`src/rtl/pipe_ctrl.sv`:
```
`default_nettype none
// ============================================================================
// Module   : pipe_ctrl
// Purpose  : Hazard/exception controller for a five-stage pipeline.
//            Generates stall/bubble/set_cc controls, tracks a RUN/DRAIN/
//            HALTED state, and keeps saturating cycle and retire counters.
// Revision : 1.0 - initial release
// ============================================================================
module pipe_ctrl #(
  parameter int CNT_W = 32
) (
  input  logic             clk,
  input  logic             reset,
  input  logic [3:0]       D_icode,
  input  logic [3:0]       d_srcA,
  input  logic [3:0]       d_srcB,
  input  logic [3:0]       E_icode,
  input  logic [3:0]       E_dstM,
  input  logic             e_Cnd,
  input  logic [3:0]       M_icode,
  input  logic [2:0]       m_stat,
  input  logic [2:0]       W_stat,
  input  logic [3:0]       W_icode,
  output logic             F_stall,
  output logic             D_stall,
  output logic             D_bubble,
  output logic             E_bubble,
  output logic             M_bubble,
  output logic             W_stall,
  output logic             set_cc,
  output logic [1:0]       pstate,
  output logic             halted,
  output logic [2:0]       halt_code,
  output logic [CNT_W-1:0] cycle_cnt,
  output logic [CNT_W-1:0] retire_cnt
);

  localparam logic [3:0] I_HALT   = 4'd0;
  localparam logic [3:0] I_NOP    = 4'd1;
  localparam logic [3:0] I_MRMOVQ = 4'd5;
  localparam logic [3:0] I_OPQ    = 4'd6;
  localparam logic [3:0] I_JXX    = 4'd7;
  localparam logic [3:0] I_RET    = 4'd9;
  localparam logic [3:0] I_POPQ   = 4'd11;
  localparam logic [3:0] RNONE    = 4'd15;
  localparam logic [2:0] S_AOK    = 3'd1;
  localparam logic [2:0] S_ADR    = 3'd2;
  localparam logic [2:0] S_INS    = 3'd3;
  localparam logic [2:0] S_HLT    = 3'd4;

  typedef enum logic [1:0] {
    RUN     = 2'd0,
    DRAIN   = 2'd1,
    HALTED  = 2'd2,
    ILLEGAL = 2'd3
  } state_t;

  state_t state;

  function automatic logic exc(input logic [2:0] s);
    return (s == S_ADR) || (s == S_INS) || (s == S_HLT);
  endfunction

  logic loaduse, retp, mispred, m_exc, w_exc;

  assign loaduse = ((E_icode == I_MRMOVQ) || (E_icode == I_POPQ)) &&
                   (E_dstM != RNONE) &&
                   ((E_dstM == d_srcA) || (E_dstM == d_srcB));
  assign retp    = (D_icode == I_RET) || (E_icode == I_RET) || (M_icode == I_RET);
  assign mispred = (E_icode == I_JXX) && !e_Cnd;
  assign m_exc   = exc(m_stat);
  assign w_exc   = exc(W_stat);

  // Pipeline register controls; HALTED freezes fetch/decode/writeback.
  always_comb begin
    F_stall  = loaduse | retp;
    D_stall  = loaduse;
    D_bubble = mispred | (retp & ~loaduse);
    E_bubble = mispred | loaduse;
    M_bubble = m_exc | w_exc;
    W_stall  = w_exc;
    set_cc   = (E_icode == I_OPQ) & ~m_exc & ~w_exc & (state == RUN);
    if (state == HALTED) begin
      F_stall  = 1'b1;
      D_stall  = 1'b1;
      D_bubble = 1'b0;
      E_bubble = 1'b0;
      M_bubble = 1'b0;
      W_stall  = 1'b1;
      set_cc   = 1'b0;
    end
  end

  // Controller state machine with registered halted flag and halt status.
  always_ff @(posedge clk) begin
    if (reset) begin
      state     <= RUN;
      halted    <= 1'b0;
      halt_code <= S_AOK;
    end else begin
      case (state)
        RUN: begin
          if (w_exc) begin
            state     <= HALTED;
            halted    <= 1'b1;
            halt_code <= W_stat;
          end else if (m_exc) begin
            state <= DRAIN;
          end
        end
        DRAIN: begin
          if (w_exc) begin
            state     <= HALTED;
            halted    <= 1'b1;
            halt_code <= W_stat;
          end
        end
        HALTED: begin
          state  <= HALTED;
          halted <= 1'b1;
        end
        default: begin
          state  <= RUN;
          halted <= 1'b0;
        end
      endcase
    end
  end

  assign pstate = state;

  // Saturating cycle and retire counters, frozen while halted.
  always_ff @(posedge clk) begin
    if (reset) begin
      cycle_cnt  <= '0;
      retire_cnt <= '0;
    end else if (state != HALTED) begin
      if (cycle_cnt != '1)
        cycle_cnt <= cycle_cnt + CNT_W'(1);
      if ((W_stat == S_AOK) && (W_icode != I_NOP) && (W_icode != I_HALT) &&
          !W_stall && (retire_cnt != '1))
        retire_cnt <= retire_cnt + CNT_W'(1);
    end
  end

endmodule
`default_nettype wire

```
`config.mk`:
```
export PLATFORM = ihp-sg13g2
export DESIGN_NAME = pipe_ctrl
export DESIGN_NICKNAME = d
export VERILOG_FILES = /design/src/rtl/pipe_ctrl.sv
export SDC_FILE = /design/constraint.sdc
export NUM_CORES = 1
export LEC_CHECK = 0
export ABC_AREA = 0
export BUFFER_PORTS_ARGS = -buffer_cell sg13g2_buf_4
export CAP_MARGIN = 25
export CORE_MARGIN = 22
export CORE_UTILIZATION = 35
export DETAILED_ROUTE_END_ITERATION = 8
export GPL_ROUTABILITY_DRIVEN = 0
export PLACE_DENSITY = 0.58
export SLEW_MARGIN = 40
export SYNTH_ARGS = -nofsm -noshare
export SYNTH_HDL_FRONTEND = slang
export SYNTH_SLANG_ARGS = --single-unit
```
`constraint.sdc`:
```
create_clock -name clk -period 2.2 [get_ports clk]
set_input_delay 0.44 -clock clk [delete_from_list [all_inputs] [get_ports clk]]
set_output_delay 0.44 -clock clk [all_outputs]
set_load 0.02 [all_outputs]
```
==> run_results.csv, run 1 <==
group,metric,value,unit
status,status,"complete, but fails checks",
status,violations,"max-fanout violations",
global_route,grt_overflow,0,
drt,wl_metal4,265,um
cells_and_area,drive_gt1_share,19.7,%
clock_network,cts.clk_slew.worst_paths,0.03,ns
cells_and_area,n_antenna_cell,0,
floorplan,fp.dieH,191,um
synth,avgSynthCellArea,15.6,um2
drt,detail_route.wl_per_cell,24.0,um
synth,seq_area_frac_synth,45.2,%
cells_and_area,final_cell_mix,"buf_4, dfrbpq_1, tiehi",
synth,synth_cells,487,
synth,synth_seq_cells,70,
timing,maxSlewViolCount,0,
timing,finalSetupViolations,0,
drt,routed_wl,16500,um
cells_and_area,fillers,1237,
clock_network,h-tree-depth,4,
timing,post-route-min-period,1.74,ns
synth,yosys_warnings,1,
cells_and_area,layout_commonest_cell,"buf_4",
cells_and_area,area_growth,37.8,%
clock_network,cts.sinks,70,
clock_network,cts.repair_timing.setup_buffer_count,0,
timing,worst_pin_slew,0.476,ns
synth,syn-cell-area,7590,um2
critical_path,rrSetupSlack,0.46,ns
clock_network,postCtsResizedCells,0,
timing,setup_tns,0,ns
drt,drtIter0Drc,201,
clock_network,cts_root_buf,"buf_8",
timing,fin_skew,0.0135,ns
clock_network,cts_buffer_depth,2,
timing,rsz0062_at_grt,"no",
global_route,grt_pass1_wl,26000,um
critical_path,endpoint_kind,"flip-flop",
clock_network,clk_latency,0.30,ns
drt,route.metal3.wl,6570,um
floorplan,start_util,36.0,%
placement,io_buffers,112,
clock_network,cts_tree,"done",
drt,metal2_length,9700,um
critical_path,cp_data_arrival_time,1.91,ns
power,ir_drop,0.0113,V
drt,viasPerCell,5.66,
floorplan,ios,114,
timing,hold_viol_final,0,
critical_path,cp.required,2.37,ns
floorplan,die_x,191,um
cells_and_area,final_nets,719,
synth,yosysUniqueCellTypes,29,
flow_run,drv_cap,0,
floorplan,dieArea,36600,um2
clock_network,cts_made_buffers,17,
power,leakagePower,730,nW
timing,fin_ws,0.456,ns
drt,first_pass_iters,4,
placement,placement.setup.worst_slack,0.464,ns
critical_path,path_class,"reg2reg",
floorplan,rows,38,
critical_path,cp-start-kind,"flip-flop",
hold_path,hold_path.class,"in2reg",
critical_path,worstPathMaxFanout,8,
timing,max_freq,573,MHz
floorplan,taps,0,
clock_network,cts_hold_buf,0,
global_route,grt_pass1_vias,3949,
global_route,grt_use_total,6.24,%
timing,period_share,79.3,%
drt,num_vias,3903,
drt,drc,0,
timing,maxSlewHeadroom,81.0,%
drt,drtAntennaViolNets,0,
global_route,antenna_found_initial,0,
global_route,grt_start_max_net_pins,17,
power,p_per_area,333,nW/um2
placement,dp_hpwl,13400,um
floorplan,core_region_area,21100,um2
timing,fanout_violations,1,
[power breakdown]
part	switching, W	internal, W
Clock	0.000457	0.00110
Combinational	0.0000915	0.0000820
Sequential	0.0000100	0.00174
Total	0.000558	0.00292
[state kept, by name (all words and copies together), names as in the netlist]
signal      cells
cycle_cnt      32
halted          1
retire_cnt     32
pstate          2
halt_code       3
[per-stage QoR]
step                area (um2)  hold WS [ns]  util, %  power, W  instances
global placement          9650         0.304     45.7   0.00193        663
floorplan                 8090         0.341        -   0.00185        556
detailed placement        9650         0.304     45.7   0.00194        663
CTS                      10500         0.294     49.6   0.00352        690
global route             10500         0.277     49.6   0.00359        690
finish                   10500         0.304     49.6   0.00348        690
[Yosys cell counts]
cell type | instances | area [um2]
or3_1 | 24 | 305
a21o_1 | 2 | 25.4
or2_1 | 4 | 36.3
tiehi | 1 | 7.26
nor4_2 | 2 | 43.5
or4_2 | 1 | 16.3
nand3_1 | 24 | 218
inv_1 | 23 | 125
nor4_1 | 9 | 98.0
buf_2 | 10 | 90.7
buf_1 | 22 | 160
nand3b_1 | 3 | 38.1
dfrbpq_1 | 70 | 3430
and2_1 | 6 | 54.4
o21ai_1 | 29 | 263
nor2_1 | 41 | 298
nand2b_1 | 7 | 63.5
nor2b_1 | 26 | 236
and4_1 | 15 | 218
xnor2_1 | 9 | 131
a221oi_1 | 3 | 43.5
or4_1 | 2 | 29.0
nor3_1 | 25 | 227
nand2_1 | 29 | 210
a21oi_1 | 45 | 408
and3_1 | 8 | 102
buf_8 | 1 | 23.6
mux2_1 | 26 | 472
nand4_1 | 20 | 218
[area by class of cell]
cell class	count	area, um2	share of cell area [%]
Clock buffer	17	749	7.17
Clock inverter	10	54.4	0.521
Inverter	23	125	1.20
Multi-Input combinational cell	360	3750	35.9
Sequential cell	70	3430	32.8
Tie cell	70	508	4.86
Timing Repair Buffer	140	1840	17.6
[per-layer routing]
metal   vias up  share of wire (%)  global-route usage [%]
Metal5        -                  0                       0
Metal1     2103                  -                       -
Metal2     1751                 59                    16.9
Metal4        0                1.6                       0
Metal3       49                 40                    9.01
[kinds of logic after synthesis]
group,Yosys count,share of synthesized area [%]
AO/OA/AOI/OAI,79,9.76
XOR/XNOR,9,1.72
buffers and inverters,56,5.26
flip-flops,70,45.2
multiplexers,26,6.22
other,1,0.0956
AND/OR/NAND/NOR,246,31.8
[critical path, stage by stage (launching register included)]
cell and delay [ns]:
dfrbpq_1 0.25, and4_1 0.24, nand4_1 0.29, nor4_2 0.42
buf_1 0.24, or3_1 0.13, a21oi_1 0.06
[worst paths after layout]
kind | start | depth (start not counted) | endpoint
min | reset | 2 | cycle_cnt[2]
max reg2reg | retire_cnt[0] | 6 | retire_cnt[4]
max | retire_cnt[0] | 6 | retire_cnt[4]
min reg2reg | halted | 2 | halted
Note: power is estimated with default switching activity, not from simulation.
==> inputs of run 2 (changes only) <==
clock period = 1.7 ns   (was 2.2 ns; I/O delays follow)
==> run_results.csv, run 2 (synthesis results as in run 1) <==
group,metric,value,unit
drt,viasPerCell,5.54,
clock_network,cts_hold_buf,0,
timing,period_share,91.6,%
timing,finalSetupViolations,0,
floorplan,fp.dieH,191,um
timing,hold_viol_final,0,
clock_network,cts.clk_slew.worst_paths,0.03,ns
global_route,grt_overflow,0,
critical_path,crit_path_top_delay_cell,"nand4_1",
drt,routed_wl,17000,um
floorplan,rows,38,
timing,fin_skew,0.00801,ns
global_route,grt_pass1_wl,26800,um
cells_and_area,fillers,1223,
clock_network,h-tree-depth,4,
power,power,0.00451,W
critical_path,endpoint_kind,"flip-flop",
critical_path,cp_top_family,"simple AND/OR/NAND/NOR gates",
hold_path,hold_path.class,"in2reg",
cells_and_area,area_growth,40.5,%
critical_path,cp-start-kind,"flip-flop",
clock_network,cts_root_buf,"buf_8",
cells_and_area,register_area,3430,um2
timing,setup_tns,0,ns
timing,worst_pin_slew,0.331,ns
drt,metal2_length,10000,um
clock_network,cts_made_buffers,17,
timing,max_freq,642,MHz
global_route,grt_use_total,6.42,%
global_route,antenna_found_initial,0,
critical_path,slowest_delay,0.31,ns
critical_path,crit_chain,"and4_1 -> nand4_1 -> nor4_1 -> buf_2 -> buf_1 -> or3_1 -> a21oi_1",
power,p_per_area,423,nW/um2
floorplan,taps,0,
timing,maxSlewViolCount,0,
critical_path,path_class,"reg2reg",
global_route,grt_pass1_vias,3982,
floorplan,start_util,36.0,%
drt,route.metal3.wl,6590,um
drt,num_vias,3962,
cells_and_area,drive_gt1_share,19.6,%
floorplan,core_region_area,21100,um2
cells_and_area,multiInputGateArea,3770,um2
timing,rsz0062_at_grt,"no",
drt,wl_metal4,323,um
cells_and_area,final_nets,744,
power,ir_drop,0.00667,V
floorplan,ios,114,
cells_and_area,n_antenna_cell,0,
cells_and_area,final_cell_mix,"buf_4, dfrbpq_1, tiehi",
drt,drtIter0Drc,233,
drt,drc,0,
timing,post-route-min-period,1.56,ns
power,leakagePower,721,nW
flow_run,drv_cap,0,
status,violations,"max-fanout violations",
cells_and_area,layout_commonest_cell,"buf_4",
critical_path,worstPathMaxFanout,6,
critical_path,critical_path_buf_inv_count,2,
drt,first_pass_iters,4,
drt,drtAntennaViolNets,0,
critical_path,cp.required,1.87,ns
floorplan,die_x,191,um
clock_network,cts_tree,"done",
status,status,"complete, but fails checks",
timing,fanout_violations,1,
timing,maxSlewHeadroom,86.8,%
global_route,grt_start_max_net_pins,17,
placement,dp_hpwl,13700,um
floorplan,dieArea,36600,um2
drt,detail_route.wl_per_cell,23.7,um
critical_path,cp_data_arrival_time,1.73,ns
cells_and_area,reg_top3,"cycle_cnt x32, retire_cnt x32, halt_code x3",
clock_network,clk_latency,0.30,ns
placement,io_buffers,112,
clock_network,cts.sinks,70,
clock_network,cts_buffer_depth,2,
run 2: changes by cell type in the layout (fill, tap and decap cells not counted):
cell and delta:
buf_1 +23, buf_2 +2, nor4_1 -2, nor4_2 +2
run 2: area by class of cell:
| cell class | count | area share [%] |
|---|---|---|
| clock buffers | 17 | 7.03 |
| clock inverters | 10 | 0.511 |
| inverters | 23 | 1.17 |
| multi-input cells | 360 | 35.4 |
| flip-flops and latches | 70 | 32.2 |
| tie cells | 70 | 4.77 |
| repair buffers | 165 | 19.0 |
run 2: layer usage:
| layer | share of wire (%) | track usage (%) | up-vias |
|---|---|---|---|
| Metal1 | - | - | 2157 |
| Metal2 | 59 | 17.6 | 1733 |
| Metal3 | 39 | 9.03 | 64 |
| Metal4 | 1.9 | 0.111 | 8 |
| Metal5 | 0.10 | 0 | - |
run 2: worst reg2reg max path, stage delays in order (launching register included):
cell,delay [ns]
dfrbpq_1,0.23
and4_1,0.21
nand4_1,0.31
nor4_1,0.21
buf_2,0.16
buf_1,0.15
or3_1,0.11
a21oi_1,0.05
run 2: final timing paths:
kind | startpoint | endpoint | slack (ns) | cells past startpoint
max | retire_cnt[8] | retire_cnt[3] | 0.14 | 7
min | reset | retire_cnt[22] | 0.20 | 2
max reg2reg | retire_cnt[8] | retire_cnt[3] | 0.14 | 7
min reg2reg | halted | halted | 0.31 | 2
run 2: timing repair:
item | CTS | global route
gates resized for setup | 0 | 2
setup endpoints to repair | 0 | 12
setup buffers | 0 | 5
run 2: power breakdown:
part	switching, W	internal [W]	total (W)
Clock	0.000593	0.00142	0.00202
Sequential	0.0000106	0.00225	0.00226
Combinational	0.000122	0.000108	0.000230
run 2: through the flow:
step / hold WS, ns / utilization (%) / std cells / worst slack (ns) / instance area (um2)
final: 0.204 / 50.5 / 715 / 0.143 / 10700
after global routing: 0.204 / 50.5 / 715 / 0.0223 / 10700
after CTS: 0.193 / 50.2 / 710 / 0.0948 / 10600
after detailed placement: 0.309 / 46.4 / 683 / 0.106 / 9800
after global placement: 0.306 / 46.4 / 683 / 0.131 / 9800
after floorplan: 0.341 / - / 556 / 0.222 / 8090
